## config.mk

```make
export PLATFORM = asap7
export DESIGN_NAME = elastic_pipe_stage_flat
export DESIGN_NICKNAME = d
export VERILOG_FILES = /design/src/rtl/elastic_pipe_stage_pkg.sv /design/src/rtl/elastic_pipe_stage_if.sv /design/src/rtl/elastic_pipe_stage.sv /design/src/flat_wrapper.sv
export SDC_FILE = /design/constraint.sdc
export NUM_CORES = 1
export LEC_CHECK = 0
export BUFFER_PORTS_ARGS = -buffer_cell BUFx2_ASAP7_75t_R
export CAP_MARGIN = 20
export CELL_PAD_IN_SITES_DETAIL_PLACEMENT = 1
export CELL_PAD_IN_SITES_GLOBAL_PLACEMENT = 1
export CORE_MARGIN = 1
export CORE_UTILIZATION = 48
export CORNER = BC
export DETAILED_ROUTE_END_ITERATION = 8
export PLACE_DENSITY = 0.91
export SLEW_MARGIN = 0
export SYNTH_ARGS = -nofsm -noshare
export SYNTH_HDL_FRONTEND = slang
export SYNTH_SLANG_ARGS = --single-unit
```

## constraint.sdc

```tcl
# times in ps, capacitances in fF
create_clock -name CLK -period 500 [get_ports CLK]
set_input_delay 150 -clock CLK [delete_from_list [all_inputs] [get_ports CLK]]
set_output_delay 150 -clock CLK [all_outputs]
set_load 3 [all_outputs]
```

## src/rtl/elastic_pipe_stage_pkg.sv

```systemverilog
// elastic_pipe_stage_pkg: shared defaults and handshake op encoding for elastic stages
package elastic_pipe_stage_pkg;
   localparam int PIPE_DEPTH_DEFAULT = 2;
   localparam int PIPE_DATA_W_DEFAULT = 32;
   typedef enum logic [1:0] {OP_IDLE, OP_PUSH, OP_POP, OP_BOTH} op_e;
   function automatic op_e classify(input logic push, input logic pop);
      return op_e'({pop, push});
   endfunction
endpackage

```

## src/rtl/elastic_pipe_stage_if.sv

```systemverilog
// elastic_pipe_stage_if: valid/ready bundle plus flush and occupancy for one elastic stage
interface elastic_pipe_stage_if
   import elastic_pipe_stage_pkg::*;
#(
   parameter int DATA_W = PIPE_DATA_W_DEFAULT,
   parameter int DEPTH = PIPE_DEPTH_DEFAULT
);
   localparam int CNT_W = $clog2(DEPTH + 1);
   logic in_valid, in_ready, out_valid, out_ready, flush;
   logic [DATA_W-1:0] in_data, out_data;
   logic [CNT_W-1:0] count;
   modport master (
      output in_valid, in_data, out_ready, flush,
      input in_ready, out_valid, out_data, count
   );
   modport slave (
      input in_valid, in_data, out_ready, flush,
      output in_ready, out_valid, out_data, count
   );
endinterface

```

## src/rtl/elastic_pipe_stage.sv

```systemverilog
// elastic_pipe_stage: circular skid buffer with registered ready, flush and zero bubble output
module elastic_pipe_stage
   import elastic_pipe_stage_pkg::*;
#(
   parameter int DATA_W = PIPE_DATA_W_DEFAULT,
   parameter int DEPTH = PIPE_DEPTH_DEFAULT,
   localparam int CNT_W = $clog2(DEPTH + 1)
) (
   input logic CLK,
   input logic nRST,
   elastic_pipe_stage_if.slave bus
);
   localparam int PTR_W = $clog2(DEPTH);
   localparam logic [CNT_W-1:0] FULL = CNT_W'(DEPTH);
   logic [DATA_W-1:0] mem_q [DEPTH];
   logic [DATA_W-1:0] mem_d [DEPTH];
   logic [PTR_W-1:0] wr_ptr_q, wr_ptr_d, rd_ptr_q, rd_ptr_d;
   logic [CNT_W-1:0] count_q, count_d;
   logic push, pop;
   op_e op;
   always_comb begin
      push = bus.in_valid & bus.in_ready & ~bus.flush;
      pop = bus.out_valid & bus.out_ready & ~bus.flush;
      op = classify(push, pop);
      mem_d = mem_q;
      if (push) mem_d[wr_ptr_q] = bus.in_data;
      wr_ptr_d = bus.flush ? '0 : wr_ptr_q + PTR_W'(push);
      rd_ptr_d = bus.flush ? '0 : rd_ptr_q + PTR_W'(pop);
      count_d = bus.flush ? '0 :
                op == OP_PUSH ? count_q + 1'b1 :
                op == OP_POP ? count_q - 1'b1 : count_q;
   end
   always_ff @(posedge CLK or negedge nRST) begin
      if (!nRST) begin
         mem_q <= '{default: '0};
         wr_ptr_q <= '0;
         rd_ptr_q <= '0;
         count_q <= '0;
      end else begin
         mem_q <= mem_d;
         wr_ptr_q <= wr_ptr_d;
         rd_ptr_q <= rd_ptr_d;
         count_q <= count_d;
      end
   end
   // ready comes only from the registered count, so a downstream stall never reaches upstream combinationally
   assign bus.in_ready = count_q != FULL;
   assign bus.out_valid = count_q != '0;
   assign bus.out_data = bus.out_valid ? mem_q[rd_ptr_q] : '0;
   assign bus.count = count_q;
endmodule

```

## src/flat_wrapper.sv

```systemverilog
// flat-port wrapper written by rule: the top's interface ports become plain ports
module elastic_pipe_stage_flat import elastic_pipe_stage_pkg::*;
#(
   parameter int DATA_W = PIPE_DATA_W_DEFAULT,
   parameter int DEPTH = PIPE_DEPTH_DEFAULT,
   localparam int CNT_W = $clog2(DEPTH + 1)
)
  (CLK, nRST, bus_in_valid, bus_in_data, bus_out_ready, bus_flush, bus_in_ready, bus_out_valid, bus_out_data, bus_count);
  elastic_pipe_stage_if #(.DATA_W(DATA_W), .DEPTH(DEPTH)) bus_i ();
  input logic CLK;
  input logic nRST;
  input wire logic [$bits(bus_i.in_valid)-1:0] bus_in_valid;
  input wire logic [$bits(bus_i.in_data)-1:0] bus_in_data;
  input wire logic [$bits(bus_i.out_ready)-1:0] bus_out_ready;
  input wire logic [$bits(bus_i.flush)-1:0] bus_flush;
  output wire logic [$bits(bus_i.in_ready)-1:0] bus_in_ready;
  output wire logic [$bits(bus_i.out_valid)-1:0] bus_out_valid;
  output wire logic [$bits(bus_i.out_data)-1:0] bus_out_data;
  output wire logic [$bits(bus_i.count)-1:0] bus_count;
  assign bus_i.in_valid = bus_in_valid;
  assign bus_i.in_data = bus_in_data;
  assign bus_i.out_ready = bus_out_ready;
  assign bus_i.flush = bus_flush;
  assign bus_in_ready = bus_i.in_ready;
  assign bus_out_valid = bus_i.out_valid;
  assign bus_out_data = bus_i.out_data;
  assign bus_count = bus_i.count;
  elastic_pipe_stage #(.DATA_W(DATA_W), .DEPTH(DEPTH)) u_core (.CLK(CLK), .nRST(nRST), .bus(bus_i));
endmodule
```

After elaboration in Yosys (flattened, before gate mapping):

Cells that the tools add are included.

* register bits after elaboration: 68

* add/sub/neg operators: 4
* $lt $le $gt $ge: 3
* equality and inequality tests: 3
* muxes and demuxes: 12
* bitwise gates (word level): 7
* reduce and logical (&&, ||, !) cells: 3

Operator list (number)
* 2-to-1 mux 32 bit: 5
* bitwise mux 64 bit: 1
* demux 32 bit (select 1 bit): 1
* 2-to-1 mux 2 bit: 3
* bitwise AND 1 bit: 4
* greater-or-equal comparator 2 bit (second input constant): 2
* inverter 1 -> 2 bit: 2
* nonzero test 3 bit: 1
* adder 1 bit: 2
* adder 2 x 1 -> 2 bit (second input constant): 1
* == test 2 x 1 -> 1 bit (second input constant): 1
* == test 2 bit (second input constant): 1
* less-than comparator 2 x 1 -> 1 bit (second input constant): 1
* 2-to-1 mux 1 bit: 2
* != test 2 bit (second input constant): 1
* nonzero test 2 bit: 1
* subtractor 2 x 1 -> 2 bit (second input constant): 1
* logical AND 1 bit: 1
* inverter 1 bit: 1

Depth between registers and ports, before layout:

Gate-level depths: netlist (run 1).

* depth after elaboration: 7
* gate-level depth with buffers: 7
* depth with buffers taken out: 4

Worst setup path after synthesis (run 1):

No wires, ideal clock.

* path kind: reg-to-output
* start: reg u_core.rd_ptr_q
* end: out bus_out_data[14]
* data arrival time: 137.9 ps
* slack: 212.1 ps
* stages on the path, launching flop included: 5
* buffers on the path: 2
* cell sequence: DFFASRHQNx1 -> BUFx2 -> BUFx2 -> NAND2x1 -> OA211x2

* longest elaborated chain between the ends: 5

Ends and longest elaborated chain
* start, declared: line elastic_pipe_stage.sv:17 `logic [PTR_W-1:0] wr_ptr_q, wr_ptr_d, rd_ptr_q, rd_ptr_d;`
* start signal, assigned: line elastic_pipe_stage.sv:42 `rd_ptr_q <= rd_ptr_d;`
* inverter 1 -> 2 bit (not written as such): line elastic_pipe_stage.sv:49 `assign bus.out_data = bus.out_valid ? mem_q[rd_ptr_q] : '0;`
* 2-to-1 mux 32 bit (not written as such) (3 in a row): line elastic_pipe_stage.sv:49
* 2-to-1 mux 32 bit: line elastic_pipe_stage.sv:49
* end, declared: line flat_wrapper.sv:18 `output wire logic [$bits(bus_i.out_data)-1:0] bus_out_data;`

No other way between the ends. The select of a mux whose other input is x is not followed.

Worst setup path in the final report (run 1):

* start: reg u_core.count_q[0], in the netlist u_core.bus.count[0]
* end: out bus_out_data[21]

* longest elaborated chain between the ends: 2

Ends and longest elaborated chain
* start, declared: line elastic_pipe_stage.sv:18 `logic [CNT_W-1:0] count_q, count_d;`
* start signal, assigned: line elastic_pipe_stage.sv:43 `count_q <= count_d;`
* nonzero test 2 bit: line elastic_pipe_stage.sv:48 `assign bus.out_valid = count_q != '0;`
* 2-to-1 mux 32 bit: line elastic_pipe_stage.sv:49

No other way between the ends.

==> results.sh, run 1 <==
export IMPL_p_switching_mw=0.196
export IMPL_area_delta_synth_final_pct=17.8
export IMPL_rows=38
export IMPL_ys_seq_area_share_pct=48.9
export IMPL_worstHoldPathType="reg -> reg"
export IMPL_seqPwrFrac_pct=44.0
export IMPL_wl_per_cell_um=1.94
export IMPL_setup_tns_ps=0
export IMPL_avgSynthCellArea_um2=0.138
export IMPL_drive_gt1_share_pct=37.9
export IMPL_cpMaxStageDelayCell="DFFASRHQNx1"
export IMPL_grt_ovfl_total=0
export IMPL_yosys_top_cells_count="DFFASRHQNx1, INVx1, AND3x1"
export IMPL_regToRegEndpoint="u_core.mem_q[12]"
export IMPL_fp_dieH_um=12.5
export IMPL_cts_setup_buffers=0
export IMPL_dp_hpwl_um=730
export IMPL_netSwitchingFraction_pct=32.0
export IMPL_ys_async_sr_fraction_pct=100
export IMPL_die_w_um=12.5
export IMPL_dieArea_um2=156
export IMPL_grtUsageTotal_pct=9.36
export IMPL_wl_mm=1.14
export IMPL_period_share_pct=84.4
export IMPL_synth_top_area_share_pct=48.9
export IMPL_detail_route_iter0_violations=66
export IMPL_dr_pass1_iters=4
export IMPL_fmax_mhz=2370
export IMPL_timing_rr_start="u_core.bus.count[0]"
export IMPL_cts_buffers=9
export IMPL_combPwrFrac_pct=32.2
export IMPL_crit_path_end_kind="output pin"
export IMPL_core_um2=107
export IMPL_rr_worst_depth=4
export IMPL_cp_start_kind="flop"
export IMPL_yosys_area_top_type="DFFASRHQNx1"
export IMPL_cpPeakStageDelay_ps=71
export IMPL_num_vias=3900
export IMPL_worstPathArrival_ps=272
export IMPL_clkSinkCount=68
export IMPL_worstMarginPinSlew_ps=243
export IMPL_design_area_um2=62.1
export IMPL_rsz0062_at_grt="false"
export IMPL_synth_most_common_cell="DFFASRHQNx1"
export IMPL_cts_root_buf="BUFx2"
export IMPL_synth_area_leaders="DFFASRHQNx1, AO21x2, AND3x1"
export IMPL_powerDensity_mw_per_mm2=9840
export IMPL_crit_path_start="u_core.bus.count[0]"
export IMPL_place_gp_congestion=0.518
export IMPL_synthCells=383
export IMPL_power_internal_mw=0.415
export IMPL_final_antenna_net_count=0
export IMPL_skew_ps=3.90
export IMPL_synthFlopType="DFFASRHQNx1"
export IMPL_worstSetupPathType="reg -> out"
export IMPL_cts_tree="done"
export IMPL_start_util_pct=49.2
export IMPL_clock_power_share_pct=23.8
export IMPL_dpl_instance_area_um2=60.4
export IMPL_synth_area_um2=52.7
export IMPL_min_period_ps=422
export IMPL_crit_end="bus_out_data[21]"
export IMPL_cts_resized=0
export IMPL_cts_hold_buf=0
export IMPL_status="complete, no violations"
export IMPL_hold_violations=0
export IMPL_cellLeakagePower_nw=28.6
export IMPL_synth_seq_cells=68
export IMPL_grt_pass1_vias=3841
export IMPL_synth_cell_types=19
export IMPL_grt_pass1_wl_mm=1.85
export IMPL_drc_errors=0
export IMPL_setup_viol=0
export IMPL_clkTransAtPathRegs_ps=24
export IMPL_cap_violations=0
export IMPL_path_cells="NAND2x1 -> OA211x2 -> BUFx2"
export IMPL_p_total_mw=0.611
export IMPL_antennaDiodeCount=0
export IMPL_boundaryPins=73
export IMPL_r2r_slack_ps=226
export IMPL_htreeDepth=3
export IMPL_maxSlewViolCount=0
export IMPL_nets=542
export IMPL_peakVddDrop_mv=3.18
export IMPL_fillCellCount=825
export IMPL_maxSlewHeadroom_pct=24.0
export IMPL_synth_warnings=1
export IMPL_avgViaCountPerCell=6.67
export IMPL_io_buffers=72
export IMPL_clockBufferDepth=2
export IMPL_cp_required_ps=350
export IMPL_grt_max_degree=69
export IMPL_clk_latency_ps=46
export IMPL_critical_path_max_fanout=35
==> flip-flops by register name, indices dropped and copies added (netlist names) <==
name / cells
u_core.rd_ptr_q: 1
u_core.bus.count: 2
u_core.mem_q: 64
u_core.wr_ptr_q: 1
==> through the flow <==
step | util, % | hold WS, ps | setup WS (ps) | std cells
2_1_floorplan | - | 48.1 | 212 | 450
3_3_place_gp | 56.5 | 48.9 | 136 | 570
3_5_place_dp | 56.5 | 49.3 | 133 | 570
4_1_cts | 58.0 | 50.0 | 79.7 | 585
5_1_grt | 58.0 | 51.1 | 68.3 | 585
6_report | 58.0 | 49.8 | 77.8 | 585
==> final cells by class <==
cell class	instances	area (µm²)	area share (%)
timing repair buffer	76	5.60	9.02
tap	76	2.22	3.57
multi-input combinational	213	20.7	33.4
tie	68	2.97	4.79
inverter	69	3.09	4.98
clock buffer	15	1.66	2.68
sequential	68	25.8	41.5
==> kinds of logic (layout without fill, tap and decap cells) <==
logic type             Yosys count  in the layout  share of synthesized area [%]
AO/OA/AOI/OAI                  108            108                           21.7
other                            1             68                         0.0831
XOR/XNOR                         1              1                          0.305
buffers and inverters          101            160                           11.6
flip-flops                      68             68                           48.9
AND/OR/NAND/NOR                104            104                           17.4
==> worst min path at each step <==
stage	startpoint	endpoint	slack [ps]	cells past startpoint
floorplan	u_core.mem_q[56]	u_core.mem_q[56]	48	2
global placement	u_core.mem_q[28]	u_core.mem_q[28]	49	2
detailed placement	u_core.mem_q[6]	u_core.mem_q[6]	49	2
CTS	u_core.mem_q[28]	u_core.mem_q[28]	50	2
global route	u_core.mem_q[28]	u_core.mem_q[28]	51	2
finish	u_core.mem_q[20]	u_core.mem_q[20]	50	2
==> routing by layer <==
metal / GRT usage [%] / wire [µm]
M7: 0 / 0
M6: 0 / 0
M5: 3.55 / 48
M4: 2.70 / 103
M3: 19.0 / 572
M2: 20.8 / 412
==> power groups by stage <==
stage                     clock network, mW  logic [mW]  registers [mW]
final                                 0.145       0.197           0.269
after global routing                  0.153       0.207           0.272
after global placement                    0       0.192           0.273
after floorplan                           0       0.166           0.269
after CTS                             0.146       0.197           0.269
after detailed placement                  0       0.196           0.275
==> critical path: cells and delay by family, from the launching register on <==
| kind | cells | cell delay [ps] |
|---|---|---|
| flops | 1 | 71 |
| simple gates | 1 | 70 |
| compound gates | 1 | 58 |
| buf+inv | 1 | 19 |
==> placed cells by master, fill, tap and decap left out, drive strengths merged <==
cell	n
AO21	68
OA211	34
OR3	1
BUF	91
XNOR2	1
AOI21	2
AND2	3
DFFASRHQN	68
AND3	63
NOR3	1
NAND2	36
TIEHI	68
INV	69
OA21	4
No activity file was read; power rests on OpenSTA's default activity.
==> run 2, diff against run 1 <==
CORE_UTILIZATION = 41   (was 48)
PLACE_DENSITY = 0.84   (was 0.91)
clock period = 370 ps   (was 500 ps; I/O delays follow)
==> run 2 against run 1 <==
Register-to-register slack lost 66 ps. Global-route usage down 1.3 points. Clock power grew 71%. Combinational power up 37%. Critical path depth up 1. Clock skew down 1.1 ps. Total power increased by 44%. Routed wire length is 0.70% higher. Cell count rose by 2.1%. Worst hold slack worse by 0.29 ps. Worst setup slack lost 38 ps.
==> results.sh, run 2 (synthesis results as in run 1) <==
export IMPL_core_um2=125
export IMPL_wl_m3_um=557
export IMPL_grt_pass1_vias=3714
export IMPL_cts_hold_buf=0
export IMPL_drc_errors=0
export IMPL_grt_pass1_wl_mm=1.84
export IMPL_r2r_slack_ps=159
export IMPL_worstHoldPathType="reg -> reg"
export IMPL_cp_required_ps=259
export IMPL_dr_pass1_iters=3
export IMPL_layout_common_cells="BUFx2, DFFASRHQNx1, TIEHIx1"
export IMPL_crit_buf_inv=2
export IMPL_cts_root_buf="BUFx4"
export IMPL_cpPeakStageDelay_ps=70
export IMPL_wirelength_m2_um=430
export IMPL_crit_path_end_kind="output pin"
export IMPL_clkSinkCount=68
export IMPL_maxSlewHeadroom_pct=58.6
export IMPL_fp_dieH_um=13.3
export IMPL_skew_ps=2.80
export IMPL_grt_max_degree=41
export IMPL_largest_register_ffs=64
export IMPL_place_gp_congestion=0.515
export IMPL_mostFrequentLayoutCell="BUFx2"
export IMPL_worstSetupPathType="reg -> out"
export IMPL_cts_resized=0
export IMPL_wl_m4_um=115
export IMPL_worstMarginPinSlew_ps=133
export IMPL_final_antenna_net_count=0
export IMPL_regMostFlops="u_core.mem_q"
export IMPL_clkTransAtPathRegs_ps=17
export IMPL_dpl_instance_area_um2=61.1
export IMPL_critical_path_max_fanout=35
export IMPL_wl_mm=1.15
export IMPL_cts_tree="done"
export IMPL_period_share_pct=89.3
export IMPL_die_w_um=13.3
export IMPL_num_vias=3846
export IMPL_drive_gt1_share_pct=38.6
export IMPL_cp_top_family="flip-flops"
export IMPL_dp_hpwl_um=767
export IMPL_rsz0062_at_grt="false"
export IMPL_io_buffers=72
export IMPL_htreeDepth=3
export IMPL_hold_violations=0
export IMPL_peakVddDrop_mv=4.53
export IMPL_rows=41
export IMPL_cellLeakagePower_nw=29.8
export IMPL_maxSlewViolCount=0
export IMPL_cpMaxStageDelayCell="DFFASRHQNx1"
export IMPL_fmax_mhz=3020
export IMPL_grt_ovfl_total=0
export IMPL_grtUsageTotal_pct=8.07
export IMPL_cap_violations=0
export IMPL_setup_slack_ps=39.4
export IMPL_boundaryPins=73
export IMPL_setup_tns_ps=0
export IMPL_clockBufferDepth=2
export IMPL_avgViaCountPerCell=6.44
export IMPL_pre_cts_ws_ps=91.3
export IMPL_setup_viol=0
export IMPL_start_util_pct=42.2
export IMPL_area_delta_synth_final_pct=20.2
export IMPL_worstPathArrival_ps=220
export IMPL_antennaDiodeCount=0
export IMPL_cts_buffers=9
export IMPL_detail_route_iter0_violations=131
export IMPL_cts_setup_buffers=0
export IMPL_dieArea_um2=178
export IMPL_nets=547
export IMPL_wl_per_cell_um=1.92
export IMPL_min_period_ps=331
export IMPL_design_area_um2=63.3
export IMPL_cp_start_kind="flop"
export IMPL_powerDensity_mw_per_mm2=13900
export IMPL_path_cells="NAND2x1 -> BUFx3 -> OA211x2 -> BUFx2"
export IMPL_clk_latency_ps=46
export IMPL_status="complete, no violations"
run 2: cell count changes in the layout (fill, tap and decap cells not counted):
cell	change
BUFx2	-9
BUFx12	+3
BUFx4	+9
BUFx3	+3
INVx4	+1
BUFx6f	+2
BUFx8	-3
run 2: report_power, final:
group,total (mW),leakage [nW],internal (mW),switching (mW)
Combinational,0.270,20.2,0.133,0.137
Clock,0.248,1.86,0.147,0.100
Sequential,0.361,7.71,0.327,0.0343
Total,0.879,29.8,0.608,0.272
run 2: worst paths after layout:
check	startpoint	to	cells after the start
min in group asynchronous	nRST	u_core.mem_q[10]	1
max in group asynchronous	nRST	u_core.mem_q[38]	2
worst max-delay path	u_core.bus.count[0]	bus_out_data[15]	4
worst min-delay path	u_core.mem_q[19]	u_core.mem_q[19]	2
worst min register to register	u_core.mem_q[19]	u_core.mem_q[19]	2
worst max register to register	u_core.bus.count[0]	u_core.mem_q[54]	5
run 2: stage by stage:
step / hold slack [ps] / total power [mW] / utilization [%] / instances
after floorplan: 48.1 / 0.587 / - / 450
after global placement: 49.2 / 0.633 / 48.9 / 581
after detailed placement: 49.2 / 0.638 / 48.9 / 581
after CTS: 49.8 / 0.883 / 50.7 / 597
after global routing: 50.8 / 0.908 / 50.7 / 597
final: 49.5 / 0.879 / 50.7 / 597
run 2: metal layers:
metal | share of wire [%] | global-route usage (%)
M2 | 38 | 18.5
M5 | 3.7 | 3.01
M3 | 49 | 15.6
M6 | 0 | 0
M4 | 10 | 2.75
M7 | 0 | 0
run 2: final cells by class:
cell class,instances,area (µm²)
fillers,891,61.6
repair buffers,81,6.15
clock buffers,15,2.10
inverters,69,3.09
multi-input cells,213,20.7
well taps,82,2.39
flip-flops and latches,68,25.8
tie cells,68,2.97
clock inverters,1,0.0875
run 2: worst register-to-register path: stages, from the launching register on:
cell and delay, ps:
DFFASRHQNx1 70, INVx5 9, OA211x2 29, NAND2x1 35
BUFx6f 31, OA21x2 23
==> run 3, diff against run 2 <==
CORE_UTILIZATION = 40   (was 41)
PLACE_DENSITY = 0.82   (was 0.84)
==> run 3 against run 2 <==
Worst hold slack got worse by 0.22 ps. Clock power shrank 19%. Cell count increased by 0.34%. Critical path type unchanged. Largest cell class unchanged. Largest power group unchanged.
==> results.sh, run 3 (synthesis results as in run 1) <==
export IMPL_cts_resized=0
export IMPL_area_delta_synth_final_pct=19.7
export IMPL_antennaDiodeCount=0
export IMPL_cap_violations=0
export IMPL_clkSinkCount=68
export IMPL_dp_hpwl_um=793
export IMPL_post_route_util_pct=48.6
export IMPL_place_gp_congestion=0.516
export IMPL_grt_pass1_wl_mm=1.87
export IMPL_io_buffers=72
export IMPL_clk_latency_ps=46
export IMPL_clockBufferDepth=2
export IMPL_cts_buffers=9
export IMPL_detail_route_iter0_violations=92
export IMPL_top_layer_used="M5"
export IMPL_worstSetupPathType="reg -> out"
export IMPL_period_share_pct=94.1
export IMPL_rows=42
export IMPL_final_antenna_net_count=0
export IMPL_p_switching_mw=0.268
export IMPL_combPwrFrac_pct=32.3
export IMPL_powerDensity_mw_per_mm2=13200
export IMPL_wl_per_cell_um=1.96
export IMPL_skew_ps=2.93
export IMPL_num_vias=3913
export IMPL_design_area_um2=63.1
export IMPL_boundaryPins=73
export IMPL_seqPwrFrac_pct=43.7
export IMPL_dpl_instance_area_um2=61.4
export IMPL_setup_viol=0
export IMPL_cts_root_buf="BUFx4"
export IMPL_drive_gt1_share_pct=38.6
export IMPL_crit_path_end_kind="output pin"
export IMPL_status="complete, no violations"
export IMPL_cts_hold_buf=0
export IMPL_start_util_pct=40.6
export IMPL_worstMarginPinSlew_ps=153
export IMPL_min_period_ps=348
export IMPL_grtUsageTotal_pct=8.22
export IMPL_wl_mm=1.18
export IMPL_power_internal_mw=0.567
export IMPL_worstHoldPathType="reg -> reg"
export IMPL_die_w_um=13.5
export IMPL_grt_max_degree=67
export IMPL_fp_dieH_um=13.5
export IMPL_htreeDepth=3
export IMPL_critical_path_max_fanout=25
export IMPL_drc_errors=0
export IMPL_worstPathArrival_ps=237
export IMPL_cp_required_ps=259
export IMPL_regMostFlops="u_core.mem_q"
export IMPL_hold_violations=0
export IMPL_netSwitchingFraction_pct=32.1
export IMPL_dieArea_um2=182
export IMPL_largest_register_ffs=64
export IMPL_core_um2=130
export IMPL_nets=549
export IMPL_fmax_mhz=2870
export IMPL_cts_setup_buffers=0
export IMPL_holdWs_ps=49.2
export IMPL_grt_ovfl_total=0
export IMPL_cts_tree="done"
export IMPL_maxSlewHeadroom_pct=52.3
export IMPL_avgViaCountPerCell=6.53
export IMPL_wirelength_m2_um=441
export IMPL_maxSlewViolCount=0
export IMPL_wl_m4_um=109
export IMPL_peakVddDrop_mv=2.98
export IMPL_dr_pass1_iters=4
export IMPL_rsz0062_at_grt="false"
export IMPL_setup_tns_ps=0
export IMPL_mostFrequentLayoutCell="BUFx2"
export IMPL_cp_start_kind="flop"
export IMPL_cellLeakagePower_nw=29.5
export IMPL_clock_power_share_pct=24.0
export IMPL_wl_m3_um=579
export IMPL_clkTransAtPathRegs_ps=16
export IMPL_grt_pass1_vias=3861
export IMPL_layout_common_cells="BUFx2, DFFASRHQNx1, TIEHIx1"
run 3: cell count changes in the layout (fill, tap and decap cells not counted):
cell | before | now
BUFx12 | 4 | 1
BUFx3 | 7 | 8
BUFx6f | 2 | 3
BUFx8 | 1 | 2
INVx3 | 0 | 1
INVx4 | 1 | 0
run 3: worst paths after layout:
path / from / endpoint / slack (ps) / cells past startpoint
setup / recovery: u_core.bus.count[0] / bus_out_data[16] / 22 / 4
hold / removal: u_core.mem_q[17] / u_core.mem_q[17] / 49 / 2
setup reg to reg: u_core.bus.count[0] / u_core.mem_q[16] / 161 / 5
hold reg to reg: u_core.mem_q[17] / u_core.mem_q[17] / 49 / 2
max in group asynchronous: nRST / u_core.mem_q[27] / 203 / 2
min in group asynchronous: nRST / u_core.mem_q[6] / 82 / 1
run 3: stage by stage:
step | worst slack (ps) | std cells | total power, mW
global route | 15.3 | 599 | 0.863
floorplan | 121 | 450 | 0.587
finish | 21.9 | 599 | 0.835
global placement | 81.5 | 585 | 0.635
detailed placement | 77.5 | 585 | 0.640
CTS | 25.4 | 599 | 0.838
run 3: power groups by stage:
stage                     sequential [mW]  clock (mW)  combinational, mW
final                               0.365       0.201              0.270
after floorplan                     0.363           0              0.224
after detailed placement            0.371           0              0.269
after CTS                           0.365       0.202              0.271
after global routing                0.368       0.211              0.284
after global placement              0.369           0              0.266
run 3: cell type report:
type                    count  area [µm²]
clock inverters             1      0.0729
tie cells                  68        2.97
inverters                  69        3.09
fillers                   880        66.8
well taps                  84        2.45
multi-input cells         213        20.7
clock buffers              13        1.57
repair buffers             83        6.39
flip-flops and latches     68        25.8
run 3: routing by layer:
layer,up-vias,GRT usage [%]
M1,1445,-
M2,2194,18.5
M4,49,2.65
M5,0,2.89
M6,0,0
M7,-,0
M3,225,16.4
run 3: critical path, cell delays in order, from the launching register on:
cell and delay, ps:
DFFASRHQNx1 69, NAND2x1 35, BUFx6f 27, OA211x2 33, BUFx2 17
